==> src/rtl/sm83_alu_seq.sv <==
// sm83_alu_seq: micro-sequencer driving the control side of the nibble-serial
// sm83 ALU for the eight 8-bit accumulator ops (ADD ADC SUB SBC AND XOR OR CP).
// Sequence per op: IDLE -> LDA -> LDB -> LOW -> HIGH -> READ -> RESP.
// Optional feature macro: SM83_ALU_SEQ_PIPE_EN. When it is defined, a request
// can be accepted in the RESP handshake cycle, giving one op per 6 cycles
// instead of 7.
//
// Handshake semantics (both req and rsp): a transfer happens on the rising
// clk edge where valid && ready are both high; the sender holds valid and
// payload stable until that edge, and ready never depends on valid.
module sm83_alu_seq #(
  parameter int ALU_WIDTH = 4
) (
  input  logic                   clk,
  input  logic                   reset,
  input  logic                   req_valid,
  output logic                   req_ready,
  input  logic [2:0]             req_op,
  input  logic [2*ALU_WIDTH-1:0] req_a,
  input  logic [2*ALU_WIDTH-1:0] req_b,
  input  logic                   req_carry,
  output logic                   rsp_valid,
  input  logic                   rsp_ready,
  output logic [2*ALU_WIDTH-1:0] rsp_result,
  output logic [3:0]             rsp_flags,
  output logic [2*ALU_WIDTH-1:0] alu_din,
  output logic                   alu_load_a,
  output logic                   alu_load_b,
  output logic                   alu_shift_oe,
  output logic                   alu_result_oe,
  output logic                   alu_op_low,
  output logic                   alu_op_b_high,
  output logic                   alu_carry_in,
  output logic                   alu_negate,
  output logic                   alu_no_carry_out,
  output logic                   alu_force_carry,
  output logic                   alu_ignore_carry,
  input  logic [2*ALU_WIDTH-1:0] alu_dout,
  input  logic                   alu_carry,
  input  logic                   alu_zero,
  output logic [2:0]             dbg_state
);

  localparam int W = 2 * ALU_WIDTH;

  localparam logic [2:0] OP_ADD = 3'd0;
  localparam logic [2:0] OP_ADC = 3'd1;
  localparam logic [2:0] OP_SUB = 3'd2;
  localparam logic [2:0] OP_SBC = 3'd3;
  localparam logic [2:0] OP_AND = 3'd4;
  localparam logic [2:0] OP_XOR = 3'd5;
  localparam logic [2:0] OP_OR  = 3'd6;
  localparam logic [2:0] OP_CP  = 3'd7;

  typedef enum logic [2:0] {
    S_IDLE = 3'd0,
    S_LDA  = 3'd1,
    S_LDB  = 3'd2,
    S_LOW  = 3'd3,
    S_HIGH = 3'd4,
    S_READ = 3'd5,
    S_RESP = 3'd6
  } state_t;

  // All ALU control strobes, registered together so they change cleanly.
  typedef struct packed {
    logic load_a;
    logic load_b;
    logic shift_oe;
    logic result_oe;
    logic op_low;
    logic op_b_high;
    logic carry_in;
    logic negate;
    logic no_carry_out;
    logic force_carry;
    logic ignore_carry;
  } ctrl_t;

  state_t       state;
  state_t       nxt_state;
  ctrl_t        ctrl;
  logic [2:0]   op_q;
  logic [W-1:0] a_q;
  logic [W-1:0] b_q;
  logic         carry_q;
  logic         h_raw;
  logic         c_raw;
  logic [W-1:0] din_q;
  logic         req_ready_q;
  logic         rsp_valid_q;
  logic [W-1:0] rsp_result_q;
  logic [3:0]   rsp_flags_q;
  logic         accept;
  logic [3:0]   flags_n;

  // Control word the ALU needs while the FSM sits in state st. hc is the
  // low-nibble carry to feed into the high pass of arithmetic ops.
  function automatic ctrl_t ctrl_for(input state_t st, input logic [2:0] op,
                                     input logic carry, input logic hc);
    ctrl_t c;
    logic  arith;
    logic  sub;
    c     = '0;
    arith = (op == OP_ADD) || (op == OP_ADC) || (op == OP_SUB) ||
            (op == OP_SBC) || (op == OP_CP);
    sub   = (op == OP_SUB) || (op == OP_SBC) || (op == OP_CP);
    case (st)
      S_LDA: begin
        c.shift_oe = 1'b1;
        c.load_a   = 1'b1;
      end
      S_LDB: begin
        c.shift_oe = 1'b1;
        c.load_b   = 1'b1;
      end
      S_LOW, S_HIGH, S_READ: begin
        c.op_low       = (st == S_LOW);
        c.op_b_high    = (st != S_LOW);
        c.result_oe    = (st == S_READ);
        c.negate       = sub;
        c.no_carry_out = (op == OP_XOR) || (op == OP_OR);
        c.force_carry  = (op == OP_AND) || (op == OP_OR);
        c.ignore_carry = (op == OP_OR);
        case (op)
          OP_ADC:  c.carry_in = carry;
          OP_SUB:  c.carry_in = 1'b1;
          OP_CP:   c.carry_in = 1'b1;
          OP_SBC:  c.carry_in = !carry;
          OP_AND:  c.carry_in = 1'b1;
          default: c.carry_in = 1'b0;
        endcase
        if (st != S_LOW && arith) c.carry_in = hc;
      end
      default: c = '0;
    endcase
    return c;
  endfunction

`ifdef SM83_ALU_SEQ_PIPE_EN
  assign req_ready = req_ready_q || ((state == S_RESP) && rsp_ready);
`else
  assign req_ready = req_ready_q;
`endif

  assign accept = req_valid && req_ready;

  // Next-state decode for the op sequence.
  always_comb begin
    nxt_state = state;
    case (state)
      S_IDLE:  nxt_state = accept ? S_LDA : S_IDLE;
      S_LDA:   nxt_state = S_LDB;
      S_LDB:   nxt_state = S_LOW;
      S_LOW:   nxt_state = S_HIGH;
      S_HIGH:  nxt_state = S_READ;
      S_READ:  nxt_state = S_RESP;
      S_RESP:  nxt_state = rsp_ready ? (accept ? S_LDA : S_IDLE) : S_RESP;
      default: nxt_state = S_IDLE;
    endcase
  end

  // Flag decode from the latched nibble carries, evaluated in READ.
  always_comb begin
    flags_n    = '0;
    flags_n[3] = alu_zero;
    case (op_q)
      OP_ADD, OP_ADC: flags_n[1:0] = {h_raw, c_raw};
      OP_SUB, OP_SBC, OP_CP: begin
        flags_n[2]   = 1'b1;
        flags_n[1:0] = {!h_raw, !c_raw};
      end
      OP_AND:  flags_n[1] = 1'b1;
      default: flags_n[1:0] = 2'b00;
    endcase
  end

  // Sequencer state, operand capture and registered outputs.
  always_ff @(posedge clk or posedge reset) begin
    if (reset) begin
      state        <= S_IDLE;
      ctrl         <= '0;
      op_q         <= '0;
      a_q          <= '0;
      b_q          <= '0;
      carry_q      <= 1'b0;
      h_raw        <= 1'b0;
      c_raw        <= 1'b0;
      din_q        <= '0;
      req_ready_q  <= 1'b0;
      rsp_valid_q  <= 1'b0;
      rsp_result_q <= '0;
      rsp_flags_q  <= '0;
    end else begin
      state <= nxt_state;
      if (accept) begin
        op_q    <= req_op;
        a_q     <= req_a;
        b_q     <= req_b;
        carry_q <= req_carry;
      end
      ctrl <= ctrl_for(nxt_state, accept ? req_op : op_q,
                       accept ? req_carry : carry_q,
                       (state == S_LOW) ? alu_carry : h_raw);
      if (nxt_state == S_LDA)      din_q <= req_a;
      else if (nxt_state == S_LDB) din_q <= b_q;
      else                         din_q <= '0;
      if (state == S_LOW)  h_raw <= alu_carry;
      if (state == S_HIGH) c_raw <= alu_carry;
      if (state == S_READ) begin
        rsp_result_q <= (op_q == OP_CP) ? a_q : alu_dout;
        rsp_flags_q  <= flags_n;
      end
      req_ready_q <= (nxt_state == S_IDLE);
      rsp_valid_q <= (nxt_state == S_RESP);
    end
  end

  assign rsp_valid        = rsp_valid_q;
  assign rsp_result       = rsp_result_q;
  assign rsp_flags        = rsp_flags_q;
  assign alu_din          = din_q;
  assign alu_load_a       = ctrl.load_a;
  assign alu_load_b       = ctrl.load_b;
  assign alu_shift_oe     = ctrl.shift_oe;
  assign alu_result_oe    = ctrl.result_oe;
  assign alu_op_low       = ctrl.op_low;
  assign alu_op_b_high    = ctrl.op_b_high;
  assign alu_carry_in     = ctrl.carry_in;
  assign alu_negate       = ctrl.negate;
  assign alu_no_carry_out = ctrl.no_carry_out;
  assign alu_force_carry  = ctrl.force_carry;
  assign alu_ignore_carry = ctrl.ignore_carry;
  assign dbg_state        = state;

endmodule

==> config.mk <==
export PLATFORM = ihp-sg13g2
export DESIGN_NAME = sm83_alu_seq
export DESIGN_NICKNAME = d
export VERILOG_FILES = /design/src/rtl/sm83_alu_seq.sv
export SDC_FILE = /design/constraint.sdc
export NUM_CORES = 1
export LEC_CHECK = 0
export BUFFER_PORTS_ARGS = -buffer_cell sg13g2_buf_2
export CORE_MARGIN = 25
export CORE_UTILIZATION = 35
export CTS_CLUSTER_SIZE = 8
export DETAILED_ROUTE_END_ITERATION = 6
export GPL_TIMING_DRIVEN = 0
export PLACE_DENSITY = 0.61
export SLEW_MARGIN = 15
export SYNTH_ARGS = -nofsm -noshare
export SYNTH_HDL_FRONTEND = slang
export SYNTH_SLANG_ARGS = --single-unit
==> constraint.sdc <==
create_clock -name clk -period 2.5 [get_ports clk]
set_input_delay 0.5 -clock clk [delete_from_list [all_inputs] [get_ports clk]]
set_output_delay 0.5 -clock clk [all_outputs]
set_load 0.01 [all_outputs]
==> results.tsv, run 1 <==
metric	value	unit
total power	0.003626	W
max cap viols	0	
Tcrit/Tclk final	67.07	%
CTS max path bufs	2	
Antenna diodes	0	
Initial Utilization	36.37	%
cell mode on critical path	buf_1	
RSZ-0062 raised after global routing	false	
Gate Count Post-Synth	187	
Starting DRT DRC Count	85	
Leak Pwr	454.1	nW
Avg WL per Cell	30.07	µm
Comb pwr share	25.3	%
I/O pins	70	
Clock Skews	0.002302	ns
min Tclk post-route	1.677	ns
Critical Path Slowest Stage Cell	buf_1	
Die W	163.1	µm
cts hold-fix bufs	0	
Worst-Margin Slew	0.2849	ns
max-fanout violation count	1	
clock slew at reported path FFs	0.03	ns
worst-path fanout max	8	
post-synthesis sequential area ratio	63.46	%
die area	0.02660	mm²
Top delay family on crit path	buffers and inverters	
number of remaining DRC errors	0	
clock share of power	20.8	%
final setup violation count	0	
Core Rows	29	
Power Density	639.1	mW/mm²
share of cells above drive strength 1	33.44	%
clock root cell	buf_4	
number of global-route vias before repair	1850	
PortBufs	69	
gpl congestion	0.5068	
nets	329	
Mapped Area	0.004478	mm²
outcome	finished, violations left	
Int Power	0.002825	W
initial antenna violation count	0	
Max rail drop VDD	7.540	mV
TritonRoute pass-1 iters	4	
Seq cells post-synth	58	
Worst-Skew Late Latency	0.33	ns
Num CTS Buffers	17	
largest net degree at the start of global routing	17	
part of the power in registers	53.8	%
P&R area growth vs syn	26.70	%
Synth Flop Type	dfrbpq_1	
Synth area leader	dfrbpq_1	
post-route core utilization	46.08	%
post-DR vias/cell	5.545	
syn_nets	221	
Peak Freq	0.5964	GHz
htree depth	4	
Resized cells post-CTS	0	
post-CTS setup buffers	0	
CTS tree	built	
core area	0.01231	mm²
final number of max-transition violations	0	
Syn. warnings	1	
largest cells by area after synthesis	dfrbpq_1 63%, mux2_1 16%, a22oi_1 2.2%	
relative slew slack	88.64	%
Buf/Inv on CP	7	
CP Launch Type	input pin	
GRT Total Usage	4.898	%
WL final	8990	µm
CP required	2.70	ns
CP Cell Sequence	buf_2, nand2_2, buf_8, buf_1, buf_4, buf_1, buf_4, buf_1, nand3b_1, o21ai_1	
Setup CP Type	input pin to register	
clock sink count	58	
post-synthesis cell type count	28	
Switching Share	22.07	%
Worst Setup End Kind	register	
GRT Residual Overflow	0	
violations in the final reports	max-fanout violations	
CP peak stage delay	0.26	ns
Final Hold Vio Count	0	
CP arrival	1.87	ns
post-route ant nets	0	
Non-Filler Cell Area, Final	0.005674	mm²
hold crit path type	register to register	
Syn Area/Cell	23.95	µm²
setup_tns	0	ns
die height	163.1	µm
post-synth top area share	63.46	%
n_taps	0	
Via Count	1658	
first-pass GRT wire length	13460	µm
Placed Area	0.005249	mm²
placed wire-length estimate	7172	µm
NetSw	0.0008001	W
==> worst min-delay path, delay by kind of cell, from the launching register on <==
| kind | cells | cell delay (ns) |
|---|---|---|
| DFF | 1 | 0.18 |
| and+or+nand+nor | 1 | 0.04 |
| AOI/OAI and AO/OA | 1 | 0.04 |
==> synth_stat cells, drive strengths merged (3+ instances only) <==
cell / n
o21ai: 10
dfrbpq: 58
mux2: 41
nand2: 8
nor3: 4
buf: 9
inv: 12
a22oi: 9
and2: 3
nand2b: 6
nor2: 5
nand3b: 5
xnor2: 3
a21oi: 4
==> cell families (layout without fill, tap and decap cells) <==
| logic type | after synthesis | after routing | share of synthesized area (%) |
|---|---|---|---|
| buffers and inverters | 21 | 133 | 4.822 |
| xor gates and xnor gates | 4 | 4 | 1.297 |
| AOI/OAI and AO/OA | 25 | 25 | 5.625 |
| and+or+nand+nor | 38 | 38 | 8.104 |
| DFF | 58 | 58 | 63.46 |
| muxes | 41 | 41 | 16.69 |
==> metal layers <==
metal,vias to the layer above,wire [µm],track usage [%]
Metal5,-,0,0
Metal4,0,8,0
Metal3,4,3805,7.500
Metal2,734,5176,12.68
Metal1,920,-,-
==> final timing paths <==
path                                             to  slack [ns]  cells after the start                startpoint
max                             req_ready$_DFF_PP0_        0.82                     10                 req_valid
min                        rsp_flags[2]$_DFFE_PP0P_        0.29                      2  rsp_flags[2]$_DFFE_PP0P_
max reg2reg                     req_ready$_DFF_PP0_        0.85                      9       req_ready$_DFF_PP0_
min reg2reg                rsp_flags[2]$_DFFE_PP0P_        0.29                      2  rsp_flags[2]$_DFFE_PP0P_
max in group asynchronous        b_q[0]$_DFFE_PP0P_        1.23                      6                     reset
min in group asynchronous      alu_din[4]$_DFF_PP0_        0.69                      4                     reset
==> power by group through the flow <==
stage / sequential [W] / combinational, W / clock (W)
2_1_floorplan: 0.00200 / 0.000551 / 0
3_3_place_gp: 0.00198 / 0.000885 / 0
3_5_place_dp: 0.00197 / 0.000937 / 0
4_1_cts: 0.00196 / 0.000940 / 0.000768
5_1_grt: 0.00199 / 0.00102 / 0.000815
6_report: 0.00195 / 0.000918 / 0.000755
==> cell type report <==
cell class / count / area [µm²]
Fill cell: 716 / 6639
Sequential cell: 58 / 2841
Multi-Input combinational cell: 108 / 1421
Timing Repair Buffer: 89 / 771.1
Clock buffer: 17 / 391.9
Buffer: 9 / 150.6
Inverter: 12 / 65.32
Clock inverter: 6 / 32.66
==> sequential cells by signal (all words and copies together) (netlist names), 3 cells and up <==
name,cells
a_q,8
alu_din,8
b_q,8
rsp_result,8
rsp_flags,4
dbg_state,3
op_q,3
==> placed cells by master (no fill, tap or decap) <==
cell,n
dfrbpq_1,58
buf_1,21
nand3b_1,5
a221oi_1,1
nor2_1,4
nand2_2,1
nand2b_1,5
a21oi_1,4
or3_1,1
mux2_1,39
and2_1,3
nor2_2,1
buf_4,6
inv_1,18
nand2_1,7
nand3_1,2
o21ai_1,10
buf_8,19
nand2b_2,1
mux2_2,2
xnor2_1,3
nor2b_1,2
a21o_1,1
a22oi_1,9
xor2_1,1
nor3_1,3
nor3_2,1
or2_1,2
buf_2,69
==> through the flow <==
stage,setup slack (ns),hold WS [ns],cells
after floorplan,0.7751,0.2777,187
after global placement,0.3401,0.2713,256
after detailed placement,0.4657,0.2815,276
after CTS,0.8171,0.2909,299
after global routing,0.7096,0.3061,299
final,0.8232,0.2875,299
No activity file was read; power rests on OpenSTA's default activity.
==> run 2, diff against run 1 <==
==> constraint.sdc (replaced) <==
create_clock -name clk -period 1.72 [get_ports clk]
set_input_delay 0.344 -clock clk [delete_from_list [all_inputs] [get_ports clk]]
set_output_delay 0.344 -clock clk [all_outputs]
set_load 0.01 [all_outputs]
==> run 2 against run 1 <==
The run still ends with max-fanout violations unresolved. Via count unchanged. Sequential share of layout area about the same. Core utilization about the same. First-iteration DRC count unchanged. Combinational power up 46%. Worst setup slack worse by 0.64 ns. Die area unchanged. Flip-flop and latch count unchanged. Critical path depth down 2.
==> results.tsv, run 2 (same netlist as run 1, synthesis figures left out) <==
metric	value	unit	change
Power Density	928.7	mW/mm²	was 639.1 mW/mm²
setup_tns	0	ns	unchanged
CTS tree	built		unchanged
share of cells above drive strength 1	33.78	%	was 33.44%
wl on Metal2	5177	µm	was 5176 µm
htree depth	4		unchanged
clock slew at reported path FFs	0.03	ns	about the same
Resized cells post-CTS	0		unchanged
Critical Path Slowest Stage Cell	buf_1		unchanged
Setup CP Type	register to register		was input pin to register
worst reg2reg path depth	8		was 9
Core Rows	29		unchanged
Antenna diodes	0		unchanged
most frequent cells in the layout	70 x buf_2, 58 x dfrbpq_1, 39 x mux2_1, 20 x buf_1, 19 x buf_8		was 69 x buf_2, 58 x dfrbpq_1, 39 x mux2_1, 21 x buf_1, 19 x buf_8
core area	0.01231	mm²	unchanged
Worst-Margin Slew	0.2523	ns	was 0.2849 ns
initial antenna violation count	0		unchanged
Leak Pwr	453.8	nW	was 454.1 nW
Final Hold Vio Count	0		unchanged
number of global-route vias before repair	1850		unchanged
clock root cell	buf_4		unchanged
Buf/Inv on CP	6		was 7
CTS max path bufs	2		unchanged
P&R area growth vs syn	26.74	%	was 26.70%
violations in the final reports	max-fanout violations		unchanged
min Tclk post-route	1.540	ns	
Num CTS Buffers	17		unchanged
die height	163.1	µm	unchanged
Clock Skews	0.002303	ns	was 0.002302 ns
Worst-Skew Late Latency	0.33	ns	about the same
GRT Total Usage	4.898	%	unchanged
Worst Setup End Kind	register		unchanged
CP Cell Sequence	nand2_2, buf_8, buf_1, buf_4, buf_1, buf_4, buf_2, mux2_1		was buf_2, nand2_2, buf_8, buf_1, buf_4, buf_1, buf_4, buf_1, nand3b_1, o21ai_1
commonest non-fill, non-tap cell in the layout	buf_2		unchanged
nets	329		unchanged
uppermost routed layer	Metal4		unchanged
Starting DRT DRC Count	85		unchanged
Tcrit/Tclk final	89.51	%	
relative slew slack	89.94	%	was 88.64%
DR WL Metal4	8	µm	unchanged
RSZ-0062 raised after global routing	false		unchanged
post-route ant nets	0		unchanged
outcome	finished, violations left		unchanged
Peak Freq	0.6496	GHz	
CP peak stage delay	0.21	ns	was 0.26 ns
max-fanout violation count	1		unchanged
CP Launch Type	register		was input pin
worst-path fanout max	8		unchanged
hold crit path type	input pin to register		was register to register
Top delay family on crit path	buffers and inverters		unchanged
n_taps	0		unchanged
Worst path depth	8		was 10
Via Count	1658		unchanged
post-DR vias/cell	5.545		unchanged
Avg WL per Cell	30.07	µm	about the same
post-route core utilization	46.09	%	was 46.08%
Initial Utilization	36.37	%	unchanged
number of remaining DRC errors	0		unchanged
Max rail drop VDD	10.96	mV	was 7.540 mV
die area	0.02660	mm²	unchanged
max cap viols	0		unchanged
I/O pins	70		unchanged
cts hold-fix bufs	0		unchanged
largest net degree at the start of global routing	17		unchanged
final setup violation count	0		unchanged
post-CTS setup buffers	0		unchanged
PortBufs	69		unchanged
TritonRoute pass-1 iters	4		unchanged
CP arrival	1.75	ns	was 1.87 ns
final number of max-transition violations	0		unchanged
gpl congestion	0.5068		unchanged
GRT Residual Overflow	0		unchanged
Metal3 Wirelength	3805	µm	unchanged
clock sink count	58		unchanged
WL final	8992	µm	was 8990 µm
Hold Crit Depth	2		unchanged
first-pass GRT wire length	13460	µm	unchanged
placed wire-length estimate	7172	µm	unchanged
Die W	163.1	µm	unchanged
CP required	1.93	ns	was 2.70 ns
## run 2: layer usage
layer   GRT usage (%)  up-vias
Metal3          7.500        4
Metal2          12.68      735
Metal5              0        -
Metal4              0        0
Metal1              -      919
## run 2: worst paths after layout
| path | start | to | slack, ns |
|---|---|---|---|
| min in group asynchronous | reset | alu_din[4]$_DFF_PP0_ | 0.53 |
| hold reg to reg | rsp_flags[2]$_DFFE_PP0P_ | rsp_flags[2]$_DFFE_PP0P_ | 0.29 |
| setup reg to reg | req_ready$_DFF_PP0_ | b_q[3]$_DFFE_PP0P_ | 0.18 |
| hold / removal | req_b[0] | b_q[0]$_DFFE_PP0P_ | 0.20 |
| setup / recovery | req_ready$_DFF_PP0_ | b_q[3]$_DFFE_PP0P_ | 0.18 |
| max in group asynchronous | reset | b_q[0]$_DFFE_PP0P_ | 0.60 |
## run 2: per-stage QoR
| stage | instances | hold slack (ns) | setup slack, ns | cell area [µm²] | power (W) |
|---|---|---|---|---|---|
| after floorplan | 187 | 0.2777 | 0.1511 | 4478 | 0.003700 |
| after global routing | 299 | 0.1770 | 0.06007 | 5675 | 0.005559 |
| after global placement | 256 | 0.2713 | -0.2839 | 5104 | 0.004171 |
| final | 299 | 0.2035 | 0.1805 | 5675 | 0.005271 |
| after detailed placement | 276 | 0.2815 | -0.1583 | 5249 | 0.004227 |
| after CTS | 299 | 0.1939 | 0.05210 | 5674 | 0.005333 |
## run 2: area by class of cell
| cell class | count | area (µm²) |
|---|---|---|
| inverters | 12 | 65.32 |
| clock inverters | 6 | 32.66 |
| plain buffers | 9 | 150.6 |
| fillers | 717 | 6637 |
| repair buffers | 89 | 772.9 |
| flip-flops and latches | 58 | 2841 |
| multi-input cells | 108 | 1421 |
| clock buffers | 17 | 391.9 |
## run 2: report_power, final
| group | switching [W] | internal (W) |
|---|---|---|
| Clock | 0.000387 | 0.000710 |
| Sequential | 0.000189 | 0.00265 |
| Combinational | 0.000587 | 0.000749 |
| Total | 0.00116 | 0.00411 |
